==> src/rtl/vending_mealy_param.sv <==
// Parameterised coin vending controller: accumulates credit, vends at PRICE_UNITS and pays change as chg5 pulses.
// Optional refund input 'cancel' is present only when VEND_CANCEL_EN is defined.
module vending_mealy_param #(
  parameter int PRICE_UNITS = 4,
  parameter int CRED_W      = 4
) (
  input  logic              clk,
  input  logic              rst_n,
  input  logic [1:0]        coin,
`ifdef VEND_CANCEL_EN
  input  logic              cancel,
`endif
  output logic              dispense,
  output logic              chg5,
  output logic              busy,
  output logic              coin_rej,
  output logic [CRED_W-1:0] credit
);

  // Worst-case sum is (PRICE_UNITS-1) credit plus a 5-unit coin.
  if (PRICE_UNITS < 1) begin : g_bad_price
    $error("vending_mealy_param: PRICE_UNITS must be >= 1");
  end
  if ((PRICE_UNITS + 4) > ((2 ** CRED_W) - 1)) begin : g_bad_width
    $error("vending_mealy_param: CRED_W too narrow to hold PRICE_UNITS+4");
  end

  localparam logic [CRED_W-1:0] PRICE = CRED_W'(PRICE_UNITS);

  typedef enum logic {
    COLLECT = 1'b0,
    CHANGE  = 1'b1
  } state_t;

  state_t            state_q, state_d;
  logic [CRED_W-1:0] credit_q, credit_d;
  logic [CRED_W-1:0] cnt_q, cnt_d;
  logic              dispense_q, dispense_d;
  logic              chg5_q, chg5_d;
  logic              busy_q, busy_d;
  logic              rej_q, rej_d;

  logic [CRED_W-1:0] coin_val;
  logic [CRED_W-1:0] sum;
  logic [CRED_W-1:0] change_k;
  logic              refund_req;

`ifdef VEND_CANCEL_EN
  assign refund_req = cancel;
`else
  assign refund_req = 1'b0;
`endif

  always_comb begin
    coin_val = '0;
    case (coin)
      2'b01:   coin_val = CRED_W'(1);
      2'b10:   coin_val = CRED_W'(2);
      2'b11:   coin_val = CRED_W'(5);
      default: coin_val = '0;
    endcase
  end

  assign sum      = credit_q + coin_val;
  assign change_k = sum - PRICE;

  // cnt_q holds the pulses still owed after the one currently on chg5.
  always_comb begin
    state_d    = state_q;
    credit_d   = credit_q;
    cnt_d      = cnt_q;
    dispense_d = 1'b0;
    chg5_d     = 1'b0;
    busy_d     = 1'b0;
    rej_d      = 1'b0;
    case (state_q)
      COLLECT: begin
        if (refund_req) begin
          credit_d = '0;
          if (sum != '0) begin
            state_d = CHANGE;
            cnt_d   = sum - CRED_W'(1);
            chg5_d  = 1'b1;
            busy_d  = 1'b1;
          end
        end else if (coin != 2'b00) begin
          if (sum >= PRICE) begin
            dispense_d = 1'b1;
            credit_d   = '0;
            if (change_k != '0) begin
              state_d = CHANGE;
              cnt_d   = change_k - CRED_W'(1);
              chg5_d  = 1'b1;
              busy_d  = 1'b1;
            end else begin
              cnt_d = '0;
            end
          end else begin
            credit_d = sum;
          end
        end
      end
      CHANGE: begin
        rej_d = (coin != 2'b00);
        if (cnt_q != '0) begin
          cnt_d  = cnt_q - CRED_W'(1);
          chg5_d = 1'b1;
          busy_d = 1'b1;
        end else begin
          state_d = COLLECT;
        end
      end
      default: state_d = COLLECT;
    endcase
  end

  always_ff @(posedge clk or negedge rst_n) begin
    if (!rst_n) begin
      state_q    <= COLLECT;
      credit_q   <= '0;
      cnt_q      <= '0;
      dispense_q <= 1'b0;
      chg5_q     <= 1'b0;
      busy_q     <= 1'b0;
      rej_q      <= 1'b0;
    end else begin
      state_q    <= state_d;
      credit_q   <= credit_d;
      cnt_q      <= cnt_d;
      dispense_q <= dispense_d;
      chg5_q     <= chg5_d;
      busy_q     <= busy_d;
      rej_q      <= rej_d;
    end
  end

  assign dispense = dispense_q;
  assign chg5     = chg5_q;
  assign busy     = busy_q;
  assign coin_rej = rej_q;
  assign credit   = credit_q;

endmodule
==> config.mk <==
export PLATFORM = ihp-sg13g2
export DESIGN_NAME = vending_mealy_param
export DESIGN_NICKNAME = d
export VERILOG_FILES = /design/src/rtl/vending_mealy_param.sv
export SDC_FILE = /design/constraint.sdc
export NUM_CORES = 1
export LEC_CHECK = 0
export BUFFER_PORTS_ARGS = -buffer_cell sg13g2_buf_2
export CAP_MARGIN = 20
export CORE_AREA = 20 20 83 86
export CTS_CLUSTER_SIZE = 8
export DETAILED_ROUTE_END_ITERATION = 12
export DIE_AREA = 0 0 103 106
export PLACE_DENSITY_LB_ADDON = 0.15
export RECOVER_POWER = 25
export SLEW_MARGIN = 20
export SYNTH_ARGS = -nofsm -noshare
export SYNTH_HDL_FRONTEND = slang
export SYNTH_SLANG_ARGS = --single-unit
export TNS_END_PERCENT = 100
==> constraint.sdc <==
create_clock -name clk -period 0.9 [get_ports clk]
set_input_delay 0.18 -clock clk [delete_from_list [all_inputs] [get_ports clk]]
set_output_delay 0.18 -clock clk [all_outputs]
set_load 0.005 [all_outputs]
==> flow_results.xml, run 1 <==
<?xml version="1.0" encoding="UTF-8"?>
<metrics>
  <group name="status">
    <metric name="run_status" unit="">complete, no violations</metric>
  </group>
  <group name="sta">
    <metric name="fmaxAchievable" unit="MHz">1270</metric>
    <metric name="fanout_violations" unit="">0</metric>
    <metric name="finalSetupViolCount" unit="">0</metric>
    <metric name="slew_at_the_pin_closest_to_its_max_slew_limit" unit="ps">194</metric>
    <metric name="unrepaired_setup_endpoints_after_global_routing" unit="">false</metric>
    <metric name="finClkSkew" unit="ps">2.63</metric>
    <metric name="fin_setup_tns" unit="ps">0</metric>
    <metric name="final_hold_vio_count" unit="">0</metric>
    <metric name="layout_min_cycle_time" unit="ps">787</metric>
    <metric name="slew_headroom" unit="">0.923</metric>
    <metric name="total_count_of_max_transition_violations_in_the_final_report" unit="">0</metric>
    <metric name="layout_worst_path_cycle_share" unit="">0.875</metric>
  </group>
  <group name="grt">
    <metric name="groute.usage.overall" unit="">0.0247</metric>
    <metric name="grt_antenna_before_repair" unit="">0</metric>
    <metric name="globalRouteOverflowTotal" unit="">0</metric>
    <metric name="first_global_vias" unit="">509</metric>
    <metric name="grt_pass1_wl" unit="µm">2970</metric>
    <metric name="grt_start_max_net_pins" unit="">9</metric>
  </group>
  <group name="cells_and_area">
    <metric name="layout-drive-gt1-share" unit="">0.160</metric>
    <metric name="insertedDiodeCount" unit="">0</metric>
    <metric name="stdcell_count" unit="">81</metric>
    <metric name="fill_cells" unit="">266</metric>
    <metric name="layout.nets" unit="">86</metric>
    <metric name="synthToLayoutAreaGrowth" unit="%">9.24</metric>
  </group>
  <group name="synthesis">
    <metric name="postSynthCellCount" unit="">65</metric>
    <metric name="yosysSeqAreaShare" unit="">0.449</metric>
    <metric name="synth_area_leaders" unit="">sg13g2_dfrbpq_1 45%, sg13g2_o21ai_1 7.4%, sg13g2_a21oi_1 6.5%, sg13g2_a21o_1 5.2%, sg13g2_buf_8 4.8%</metric>
    <metric name="avgSynthCellArea" unit="µm²">15.1</metric>
    <metric name="synthDominantAreaCellType" unit="">sg13g2_dfrbpq_1</metric>
    <metric name="yosys-top-cells-count" unit="">9 x sg13g2_dfrbpq_1, 8 x sg13g2_o21ai_1, 7 x sg13g2_a21oi_1, 6 x sg13g2_nor2_1, 5 x sg13g2_inv_1</metric>
    <metric name="yosysMostFrequentCell" unit="">sg13g2_dfrbpq_1</metric>
    <metric name="synthDominantCellAreaShare" unit="">0.449</metric>
    <metric name="synth_top_flop_cell" unit="">sg13g2_dfrbpq_1</metric>
    <metric name="yosys.cell_types.count" unit="">20</metric>
    <metric name="register_bit_count_reported_by_yosys" unit="">9</metric>
    <metric name="ys_warn_count" unit="">1</metric>
    <metric name="netlist_area" unit="µm²">982</metric>
  </group>
  <group name="power">
    <metric name="vdd_drop_max" unit="mV">12.4</metric>
    <metric name="power_total" unit="W">0.00147</metric>
    <metric name="power_density" unit="mW/mm²">1370</metric>
    <metric name="leakage" unit="nW">171</metric>
  </group>
  <group name="drt">
    <metric name="total_number_of_vias" unit="">478</metric>
    <metric name="drt_wl_total" unit="µm">1740</metric>
    <metric name="post-route-drc-count" unit="">0</metric>
    <metric name="detail-route-antenna-nets" unit="">0</metric>
    <metric name="routed_wire_length_per_instance" unit="µm">21.4</metric>
    <metric name="initialDrtViolationCount" unit="">46</metric>
    <metric name="detailedRoute.firstPassIterationCount" unit="">4</metric>
    <metric name="via_per_instance_ratio" unit="">5.90</metric>
  </group>
  <group name="critical_path">
    <metric name="timing.critical_path.required" unit="ps">720</metric>
    <metric name="criticalPathCategory" unit="">reg2out</metric>
    <metric name="start_kind" unit="">register</metric>
    <metric name="critPathArrivalTime" unit="ps">610</metric>
    <metric name="timing.critical_path.fanout_max" unit="">5</metric>
    <metric name="cp-end-kind" unit="">primary output</metric>
  </group>
  <group name="floorplan">
    <metric name="effective_utilization_at_floorplan" unit="">0.260</metric>
    <metric name="die_w" unit="µm">103</metric>
    <metric name="die_y" unit="µm">106</metric>
    <metric name="coreArea" unit="mm²">0.00377</metric>
    <metric name="tapcell.inserted" unit="">0</metric>
    <metric name="io_pins" unit="">12</metric>
    <metric name="row_count" unit="">16</metric>
    <metric name="design.die.area" unit="mm²">0.0109</metric>
  </group>
  <group name="clock_network">
    <metric name="cts_tree" unit="">built</metric>
    <metric name="cts_h_tree_depth" unit="">1</metric>
    <metric name="cts_inserted_buffers" unit="">3</metric>
    <metric name="cts_hold_buffers" unit="">0</metric>
    <metric name="insertion_delay" unit="ps">160</metric>
    <metric name="cts_num_sinks" unit="">9</metric>
    <metric name="cts.root.buffer_cell" unit="">sg13g2_buf_2</metric>
    <metric name="cts.clk_slew.worst_paths" unit="ps">60</metric>
    <metric name="ctsLongestPathBuffers" unit="">2</metric>
  </group>
  <group name="placement">
    <metric name="placedCellCount" unit="">77</metric>
    <metric name="gpl.final_weighted_congestion" unit="">0.474</metric>
    <metric name="place.port_buffers" unit="">9</metric>
    <metric name="dp_hpwl" unit="µm">1360</metric>
  </group>
  <group name="worst_hold_path">
    <metric name="hold_path_class" unit="">in2reg</metric>
  </group>
  <group name="run">
    <metric name="cap_viol_max_count" unit="">0</metric>
  </group>
</metrics>
## worst paths after layout
path | slack, ps | start | cells after the start | end
setup / recovery | 110 | credit[0]$_DFFE_PN0P_ | 2 | credit[0]
min in group asynchronous | 340 | rst_n | 1 | coin_rej$_DFF_PN0_
hold / removal | 260 | coin[1] | 3 | busy$_DFF_PN0_
max in group asynchronous | 410 | rst_n | 2 | credit[0]$_DFFE_PN0P_
setup reg to reg | 120 | credit[1]$_DFFE_PN0P_ | 5 | credit[1]$_DFFE_PN0P_
hold reg to reg | 360 | cnt_q[2]$_DFFE_PN0P_ | 2 | cnt_q[2]$_DFFE_PN0P_
## registers in the layout, indices dropped and copies added, names as in the netlist
register,flops
credit,2
coin_rej,1
dispense,1
cnt_q,4
busy,1
## placed cells by master, fill, tap and decap left out, drive strengths merged
cell / Yosys / layout
nor2: 6 / 6
dfrbpq: 9 / 9
nor3: 4 / 4
nor2b: 3 / 3
buf: 7 / 21
a221oi: 1 / 1
a21o: 4 / 4
a21oi: 7 / 7
nand3: 1 / 1
nor4: 2 / 2
a22oi: 1 / 1
or2: 1 / 1
xnor2: 1 / 1
o21ai: 8 / 8
nand2: 1 / 1
inv: 5 / 6
and2: 3 / 3
tielo: 1 / 2
## per-stage QoR
step	util	cell area (µm²)	hold slack [ps]	worst slack, ps
5_1_grt	0.284	1070	277	24.2
3_5_place_dp	0.275	1040	343	78.8
3_3_place_gp	0.275	1040	362	74.7
4_1_cts	0.284	1070	260	76.0
2_1_floorplan	-	989	277	142
6_report	0.284	1070	256	113
## per-layer routing
layer	vias up	GRT usage	routed length, µm	part of all wire
Metal4	0	0	24	0.014
Metal5	-	0	0	0
Metal1	256	-	-	-
Metal3	10	0.0395	839	0.48
Metal2	212	0.0625	870	0.50
## critical path, stage by stage (launching register included)
cell	delay (ps)
sg13g2_dfrbpq_1	230
sg13g2_buf_1	120
sg13g2_buf_2	90
## area by class of cell
class,count,area (µm²),share of cell area
Tie cell,2,14.5,0.0135
Timing Repair Buffer,18,147,0.137
Clock inverter,1,5.44,0.00508
Multi-Input combinational cell,43,408,0.381
Clock buffer,3,27.2,0.0254
Sequential cell,9,443,0.413
Inverter,5,27.2,0.0254
## timing repair
| item | CTS | global route |
|---|---|---|
| setup endpoints to repair | 0 | 2 |
| gates resized for setup | 0 | 1 |
| setup buffers | 0 | 0 |
## kinds of logic (layout without fill, tap and decap cells)
family,count (synthesis),count (layout),synth area share
XOR/XNOR,1,1,0.0148
AND/OR/NAND/NOR,21,21,0.185
buffers and inverters,12,27,0.128
AO/OA/AOI/OAI,21,21,0.216
flip-flops,9,9,0.449
other,1,2,0.00739
## report_power, final
part	total, W	switching (W)	internal (W)
Sequential	0.000847	0.000109	0.000738
Combinational	0.000469	0.000231	0.000238
Clock	0.000157	0.0000877	0.0000696
Total	0.00147	0.000428	0.00105
No activity file was read; power rests on OpenSTA's default activity.
==> run 2: changes to the inputs <==
--- a/config.mk
+++ b/config.mk
@@ -7,6 +7,8 @@
 export LEC_CHECK = 0
 export BUFFER_PORTS_ARGS = -buffer_cell sg13g2_buf_2
 export CAP_MARGIN = 20
+export CELL_PAD_IN_SITES_DETAIL_PLACEMENT = 0
+export CELL_PAD_IN_SITES_GLOBAL_PLACEMENT = 1
 export CORE_AREA = 20 20 83 86
 export CTS_CLUSTER_SIZE = 8
 export DETAILED_ROUTE_END_ITERATION = 12
==> run 2 against run 1 <==
Against the previous run: flip-flop and latch count did not move; critical path type is now reg2reg; fmax fell by 4.3%; setup slack got worse by 35 ps; sequential power rose by 1%; highest routed layer is now Metal3; critical endpoint is now cnt_q[0]$_DFFE_PN0P_; register-to-register slack got worse by 40 ps; critical path depth rose by 2.
==> flow_results.xml, run 2 (same netlist as run 1, synthesis figures left out) <==
<?xml version="1.0" encoding="UTF-8"?>
<metrics>
  <group name="critical_path">
    <metric name="cp-end-kind" unit="">register</metric>
    <metric name="worstPathBufferInverterCount" unit="">0</metric>
    <metric name="timing.critical_path.required" unit="ps">950</metric>
    <metric name="r2r_cells" unit="">4</metric>
    <metric name="worstSetupEndpoint" unit="">cnt_q[0]$_DFFE_PN0P_</metric>
    <metric name="start_kind" unit="">register</metric>
    <metric name="crit_path_cell_trace" unit="">nand3_1, and2_1, a221oi_1, a21oi_1</metric>
    <metric name="crit_path_top_delay_cell" unit="">sg13g2_dfrbpq_1</metric>
    <metric name="timing.rr.start" unit="">credit[0]$_DFFE_PN0P_</metric>
    <metric name="worstSetupStartpoint" unit="">credit[0]$_DFFE_PN0P_</metric>
    <metric name="reg2reg_to" unit="">cnt_q[0]$_DFFE_PN0P_</metric>
    <metric name="cp_top_family" unit="">flip-flops</metric>
    <metric name="timing.critical_path.fanout_max" unit="">8</metric>
    <metric name="cpPeakStageDelay" unit="ps">270</metric>
    <metric name="cp_num_cells" unit="">4</metric>
    <metric name="critPathArrivalTime" unit="ps">870</metric>
    <metric name="rrSetupSlack" unit="ps">80</metric>
    <metric name="criticalPathCategory" unit="">reg2reg</metric>
  </group>
  <group name="cells_and_area">
    <metric name="insertedDiodeCount" unit="">0</metric>
    <metric name="layout_common_cells" unit="">12 x sg13g2_buf_2, 8 x sg13g2_o21ai_1, 8 x sg13g2_dfrbpq_1</metric>
    <metric name="mostFrequentLayoutCell" unit="">sg13g2_buf_2</metric>
    <metric name="synthToLayoutAreaGrowth" unit="%">7.02</metric>
    <metric name="design_area" unit="mm²">0.00105</metric>
    <metric name="largest_reg_flops" unit="">4</metric>
    <metric name="max_flop_register" unit="">cnt_q</metric>
    <metric name="layout.nets" unit="">83</metric>
    <metric name="fill_cells" unit="">275</metric>
    <metric name="layout-drive-gt1-share" unit="">0.167</metric>
  </group>
  <group name="sta">
    <metric name="slew_at_the_pin_closest_to_its_max_slew_limit" unit="ps">227</metric>
    <metric name="fin_hold_ws" unit="ps">185</metric>
    <metric name="timing.final.ws_setup" unit="ps">77.8</metric>
    <metric name="fanout_violations" unit="">0</metric>
    <metric name="fin_setup_tns" unit="ps">0</metric>
    <metric name="layout_worst_path_cycle_share" unit="">0.914</metric>
    <metric name="finClkSkew" unit="ps">2.85</metric>
    <metric name="slew_headroom" unit="">0.909</metric>
    <metric name="fmaxAchievable" unit="MHz">1220</metric>
    <metric name="finalSetupViolCount" unit="">0</metric>
    <metric name="total_count_of_max_transition_violations_in_the_final_report" unit="">0</metric>
    <metric name="layout_min_cycle_time" unit="ps">822</metric>
    <metric name="unrepaired_setup_endpoints_after_global_routing" unit="">false</metric>
    <metric name="final_hold_vio_count" unit="">0</metric>
  </group>
  <group name="drt">
    <metric name="detailroute.wirelength.metal4" unit="µm">0</metric>
    <metric name="drt_wl_total" unit="µm">1820</metric>
    <metric name="routed_wire_length_per_instance" unit="µm">23.4</metric>
    <metric name="top_layer" unit="">Metal3</metric>
    <metric name="detailedRoute.firstPassIterationCount" unit="">2</metric>
    <metric name="metal2_wl" unit="µm">942</metric>
    <metric name="initialDrtViolationCount" unit="">21</metric>
    <metric name="detail-route-antenna-nets" unit="">0</metric>
    <metric name="post-route-drc-count" unit="">0</metric>
    <metric name="total_number_of_vias" unit="">449</metric>
    <metric name="via_per_instance_ratio" unit="">5.76</metric>
    <metric name="dr_wl_metal3" unit="µm">881</metric>
  </group>
  <group name="clock_network">
    <metric name="cts_h_tree_depth" unit="">1</metric>
    <metric name="cts.clk_slew.worst_paths" unit="ps">60</metric>
    <metric name="post_cts.repair.setup_buffers" unit="">0</metric>
    <metric name="ctsLongestPathBuffers" unit="">2</metric>
    <metric name="insertion_delay" unit="ps">160</metric>
    <metric name="cts_num_sinks" unit="">9</metric>
    <metric name="cts_tree" unit="">built</metric>
    <metric name="cts_inserted_buffers" unit="">3</metric>
    <metric name="cts.root.buffer_cell" unit="">sg13g2_buf_2</metric>
  </group>
  <group name="floorplan">
    <metric name="design.die.area" unit="mm²">0.0109</metric>
    <metric name="die_w" unit="µm">103</metric>
    <metric name="tapcell.inserted" unit="">0</metric>
    <metric name="row_count" unit="">16</metric>
    <metric name="effective_utilization_at_floorplan" unit="">0.260</metric>
    <metric name="coreArea" unit="mm²">0.00377</metric>
    <metric name="die_y" unit="µm">106</metric>
    <metric name="io_pins" unit="">12</metric>
  </group>
  <group name="placement">
    <metric name="place.port_buffers" unit="">9</metric>
    <metric name="placed_area" unit="mm²">0.00102</metric>
    <metric name="dp_hpwl" unit="µm">1390</metric>
    <metric name="detailedPlace.worstSlack" unit="ps">64.0</metric>
    <metric name="gpl.final_weighted_congestion" unit="">0.488</metric>
  </group>
  <group name="status">
    <metric name="run_status" unit="">complete, no violations</metric>
  </group>
  <group name="grt">
    <metric name="first_global_vias" unit="">495</metric>
    <metric name="globalRouteOverflowTotal" unit="">0</metric>
    <metric name="grt_start_max_net_pins" unit="">9</metric>
    <metric name="grt_pass1_wl" unit="µm">2860</metric>
    <metric name="groute.usage.overall" unit="">0.0252</metric>
    <metric name="grt_antenna_before_repair" unit="">0</metric>
  </group>
  <group name="run">
    <metric name="cap_viol_max_count" unit="">0</metric>
  </group>
  <group name="power">
    <metric name="power_total" unit="W">0.00145</metric>
    <metric name="power_density" unit="mW/mm²">1380</metric>
    <metric name="leakage" unit="nW">171</metric>
    <metric name="vdd_drop_max" unit="mV">8.73</metric>
  </group>
  <group name="worst_hold_path">
    <metric name="hold_path_class" unit="">in2async</metric>
  </group>
</metrics>
[run 2: changes by cell type in the layout (fill, tap and decap cells not counted)]
cell / previous run / this run
sg13g2_buf_1: 9 / 6
[run 2: timing repair]
item / CTS / global route
endpoints found under the hold margin: 0 / 0
setup endpoints to repair: 0 / 4
gates resized for setup: 0 / 2
hold buffers: 0 / 0
[run 2: worst min-delay path by stage]
| stage | from | end | slack (ps) | cells after the start |
|---|---|---|---|---|
| after CTS | rst_n | credit[1]$_DFFE_PN0P_ | 170 | 1 |
| final | rst_n | credit[1]$_DFFE_PN0P_ | 180 | 1 |
| after global placement | rst_n | credit[1]$_DFFE_PN0P_ | 340 | 1 |
| after global routing | rst_n | credit[1]$_DFFE_PN0P_ | 180 | 1 |
| after detailed placement | rst_n | credit[1]$_DFFE_PN0P_ | 350 | 1 |
| after floorplan | rst_n | busy$_DFF_PN0_ | 280 | 0 |
[run 2: routing by layer]
layer,vias to the layer above,GRT usage
Metal1,247,-
Metal2,202,0.0598
Metal3,0,0.0434
Metal4,0,0
Metal5,-,0
[run 2: layout make-up]
type | count | area, µm² | share of cell area
clock inverter | 1 | 5.44 | 0.00518
tie | 2 | 14.5 | 0.0138
inverter | 5 | 27.2 | 0.0259
multi-input combinational | 43 | 408 | 0.389
sequential | 9 | 443 | 0.421
clock buffer | 3 | 27.2 | 0.0259
timing repair buffer | 15 | 125 | 0.119
[run 2: where the power goes]
group	switching, W	internal [W]
clock network	0.0000923	0.0000697
registers	0.000118	0.000737
logic	0.000216	0.000220
[run 2: metrics by stage]
stage	instances	utilization
2_1_floorplan	66	-
3_3_place_gp	74	0.270
4_1_cts	78	0.278
6_report	78	0.278
3_5_place_dp	74	0.270
5_1_grt	78	0.278
==> run 3: changes to the inputs <==
--- a/config.mk
+++ b/config.mk
@@ -15,6 +15,7 @@
 export DIE_AREA = 0 0 103 106
 export PLACE_DENSITY_LB_ADDON = 0.15
 export RECOVER_POWER = 25
+export SETUP_SLACK_MARGIN = 0.05
 export SLEW_MARGIN = 20
 export SYNTH_ARGS = -nofsm -noshare
 export SYNTH_HDL_FRONTEND = slang
==> constraint.sdc (replaced) <==
create_clock -name clk -period 1 [get_ports clk]
set_input_delay 0.2 -clock clk [delete_from_list [all_inputs] [get_ports clk]]
set_output_delay 0.2 -clock clk [all_outputs]
set_load 0.005 [all_outputs]
==> run 3 against run 2 <==
Against the previous run: non-clock buffer count unchanged; core utilization about the same; final cell count unchanged; sequential power down 11%; combinational power down 11%; clock skew up 5.7 ps; critical path depth down 2; wire length down 4.1%; first-iteration DRC count down 43%; highest routed layer unchanged.
==> flow_results.xml, run 3 (same netlist as run 1, synthesis figures left out) <==
<?xml version="1.0" encoding="UTF-8"?>
<metrics>
  <group name="status">
    <metric name="run_status" unit="">complete, no violations</metric>
  </group>
  <group name="drt">
    <metric name="dr_wl_metal3" unit="µm">893</metric>
    <metric name="routed_wire_length_per_instance" unit="µm">22.4</metric>
    <metric name="total_number_of_vias" unit="">458</metric>
    <metric name="initialDrtViolationCount" unit="">12</metric>
    <metric name="metal2_wl" unit="µm">854</metric>
    <metric name="detailroute.wirelength.metal4" unit="µm">0</metric>
    <metric name="drt_wl_total" unit="µm">1750</metric>
    <metric name="detail-route-antenna-nets" unit="">0</metric>
    <metric name="via_per_instance_ratio" unit="">5.87</metric>
    <metric name="detailedRoute.firstPassIterationCount" unit="">4</metric>
    <metric name="post-route-drc-count" unit="">0</metric>
  </group>
  <group name="critical_path">
    <metric name="timing.critical_path.required" unit="ps">800</metric>
    <metric name="critPathArrivalTime" unit="ps">640</metric>
    <metric name="cp-end-kind" unit="">primary output</metric>
    <metric name="rrSetupSlack" unit="ps">170</metric>
    <metric name="r2r_cells" unit="">5</metric>
    <metric name="worstSetupEndpoint" unit="">chg5</metric>
    <metric name="timing.critical_path.fanout_max" unit="">8</metric>
    <metric name="reg2reg_to" unit="">credit[1]$_DFFE_PN0P_</metric>
    <metric name="criticalPathCategory" unit="">reg2out</metric>
    <metric name="start_kind" unit="">register</metric>
    <metric name="worstSetupStartpoint" unit="">busy$_DFF_PN0_</metric>
    <metric name="timing.rr.start" unit="">credit[1]$_DFFE_PN0P_</metric>
  </group>
  <group name="sta">
    <metric name="total_count_of_max_transition_violations_in_the_final_report" unit="">0</metric>
    <metric name="fanout_violations" unit="">0</metric>
    <metric name="finClkSkew" unit="ps">8.56</metric>
    <metric name="timing.final.ws_setup" unit="ps">157</metric>
    <metric name="fin_setup_tns" unit="ps">0</metric>
    <metric name="layout_worst_path_cycle_share" unit="">0.843</metric>
    <metric name="layout_min_cycle_time" unit="ps">843</metric>
    <metric name="unrepaired_setup_endpoints_after_global_routing" unit="">false</metric>
    <metric name="fmaxAchievable" unit="MHz">1190</metric>
    <metric name="finalSetupViolCount" unit="">0</metric>
    <metric name="final_hold_vio_count" unit="">0</metric>
    <metric name="slew_headroom" unit="">0.906</metric>
    <metric name="slew_at_the_pin_closest_to_its_max_slew_limit" unit="ps">236</metric>
  </group>
  <group name="grt">
    <metric name="groute.usage.overall" unit="">0.0245</metric>
    <metric name="grt_start_max_net_pins" unit="">9</metric>
    <metric name="globalRouteOverflowTotal" unit="">0</metric>
    <metric name="first_global_vias" unit="">493</metric>
    <metric name="grt_pass1_wl" unit="µm">2850</metric>
    <metric name="grt_antenna_before_repair" unit="">0</metric>
  </group>
  <group name="floorplan">
    <metric name="die_y" unit="µm">106</metric>
    <metric name="die_w" unit="µm">103</metric>
    <metric name="effective_utilization_at_floorplan" unit="">0.260</metric>
    <metric name="design.die.area" unit="mm²">0.0109</metric>
    <metric name="coreArea" unit="mm²">0.00377</metric>
    <metric name="row_count" unit="">16</metric>
    <metric name="tapcell.inserted" unit="">0</metric>
    <metric name="io_pins" unit="">12</metric>
  </group>
  <group name="clock_network">
    <metric name="cts_tree" unit="">built</metric>
    <metric name="cts.root.buffer_cell" unit="">sg13g2_buf_2</metric>
    <metric name="ctsLongestPathBuffers" unit="">2</metric>
    <metric name="cts_h_tree_depth" unit="">1</metric>
    <metric name="cts_hold_buffers" unit="">0</metric>
    <metric name="cts.clk_slew.worst_paths" unit="ps">60</metric>
    <metric name="cts_inserted_buffers" unit="">3</metric>
    <metric name="cts_num_sinks" unit="">9</metric>
    <metric name="insertion_delay" unit="ps">160</metric>
  </group>
  <group name="cells_and_area">
    <metric name="layout.nets" unit="">83</metric>
    <metric name="insertedDiodeCount" unit="">0</metric>
    <metric name="largest_reg_flops" unit="">4</metric>
    <metric name="max_flop_register" unit="">cnt_q</metric>
    <metric name="synthToLayoutAreaGrowth" unit="%">6.84</metric>
    <metric name="fill_cells" unit="">279</metric>
    <metric name="final-seq-area" unit="µm²">441</metric>
    <metric name="layout-drive-gt1-share" unit="">0.154</metric>
    <metric name="mostFrequentLayoutCell" unit="">sg13g2_buf_2</metric>
    <metric name="area_of_the_multi_input_gates" unit="µm²">408</metric>
    <metric name="layout_common_cells" unit="">12 x sg13g2_buf_2, 9 x sg13g2_dfrbpq_1, 8 x sg13g2_o21ai_1</metric>
  </group>
  <group name="worst_hold_path">
    <metric name="hold_path_class" unit="">in2async</metric>
  </group>
  <group name="power">
    <metric name="power_density" unit="mW/mm²">1230</metric>
    <metric name="leakage" unit="nW">170</metric>
    <metric name="vdd_drop_max" unit="mV">4.05</metric>
  </group>
  <group name="placement">
    <metric name="dp_hpwl" unit="µm">1360</metric>
    <metric name="detailedPlace.worstSlack" unit="ps">153</metric>
    <metric name="gpl.final_weighted_congestion" unit="">0.488</metric>
    <metric name="place.port_buffers" unit="">9</metric>
  </group>
  <group name="run">
    <metric name="cap_viol_max_count" unit="">0</metric>
  </group>
</metrics>
[run 3: cell types whose count changed in the layout (fill, tap and decap cells not counted)]
cell and delta:
sg13g2_dfrbpq_1 +1, sg13g2_dfrbpq_2 -1
[run 3: area by class of cell]
type                       instances  area share
clock buffer                       3      0.0260
clock inverter                     1     0.00519
inverter                           5      0.0260
multi-input combinational         43       0.389
sequential                         9       0.420
tie                                2      0.0138
timing repair buffer              15       0.119
[run 3: through the flow]
step	util	hold WS (ps)	std cells	cell area (µm²)	total power [W]
3_5_place_dp	0.270	350	74	1020	0.00117
3_3_place_gp	0.270	346	74	1020	0.00117
5_1_grt	0.278	204	78	1050	0.00139
6_report	0.278	207	78	1050	0.00130
4_1_cts	0.278	192	78	1050	0.00132
2_1_floorplan	-	297	66	989	0.00105
[run 3: critical path, stage by stage (launching register included)]
cell and delay (ps):
sg13g2_dfrbpq_1 240, sg13g2_buf_2 150, sg13g2_buf_2 100
[run 3: worst min path at each step]
stage,start,to,slack [ps],depth (start not counted)
after floorplan,rst_n,busy$_DFF_PN0_,300,0
after global placement,cnt_q[2]$_DFFE_PN0P_,cnt_q[2]$_DFFE_PN0P_,350,2
after detailed placement,cnt_q[2]$_DFFE_PN0P_,cnt_q[2]$_DFFE_PN0P_,350,2
after CTS,rst_n,credit[1]$_DFFE_PN0P_,190,1
after global routing,rst_n,credit[1]$_DFFE_PN0P_,200,1
final,rst_n,credit[1]$_DFFE_PN0P_,210,1
[run 3: power by group]
group          switching [W]  internal, W
registers           0.000104     0.000659
logic               0.000188     0.000198
clock network      0.0000835    0.0000628
[run 3: timing repair]
action | CTS | global route
endpoints found under the hold margin | 0 | 0
setup buffers | 0 | 0
setup endpoints to repair | 0 | 2
resized for setup | 0 | 1
[run 3: per-layer routing]
metal	global-route usage	part of all wire
Metal2	0.0566	0.49
Metal3	0.0431	0.51
Metal4	0	0
Metal5	0	0
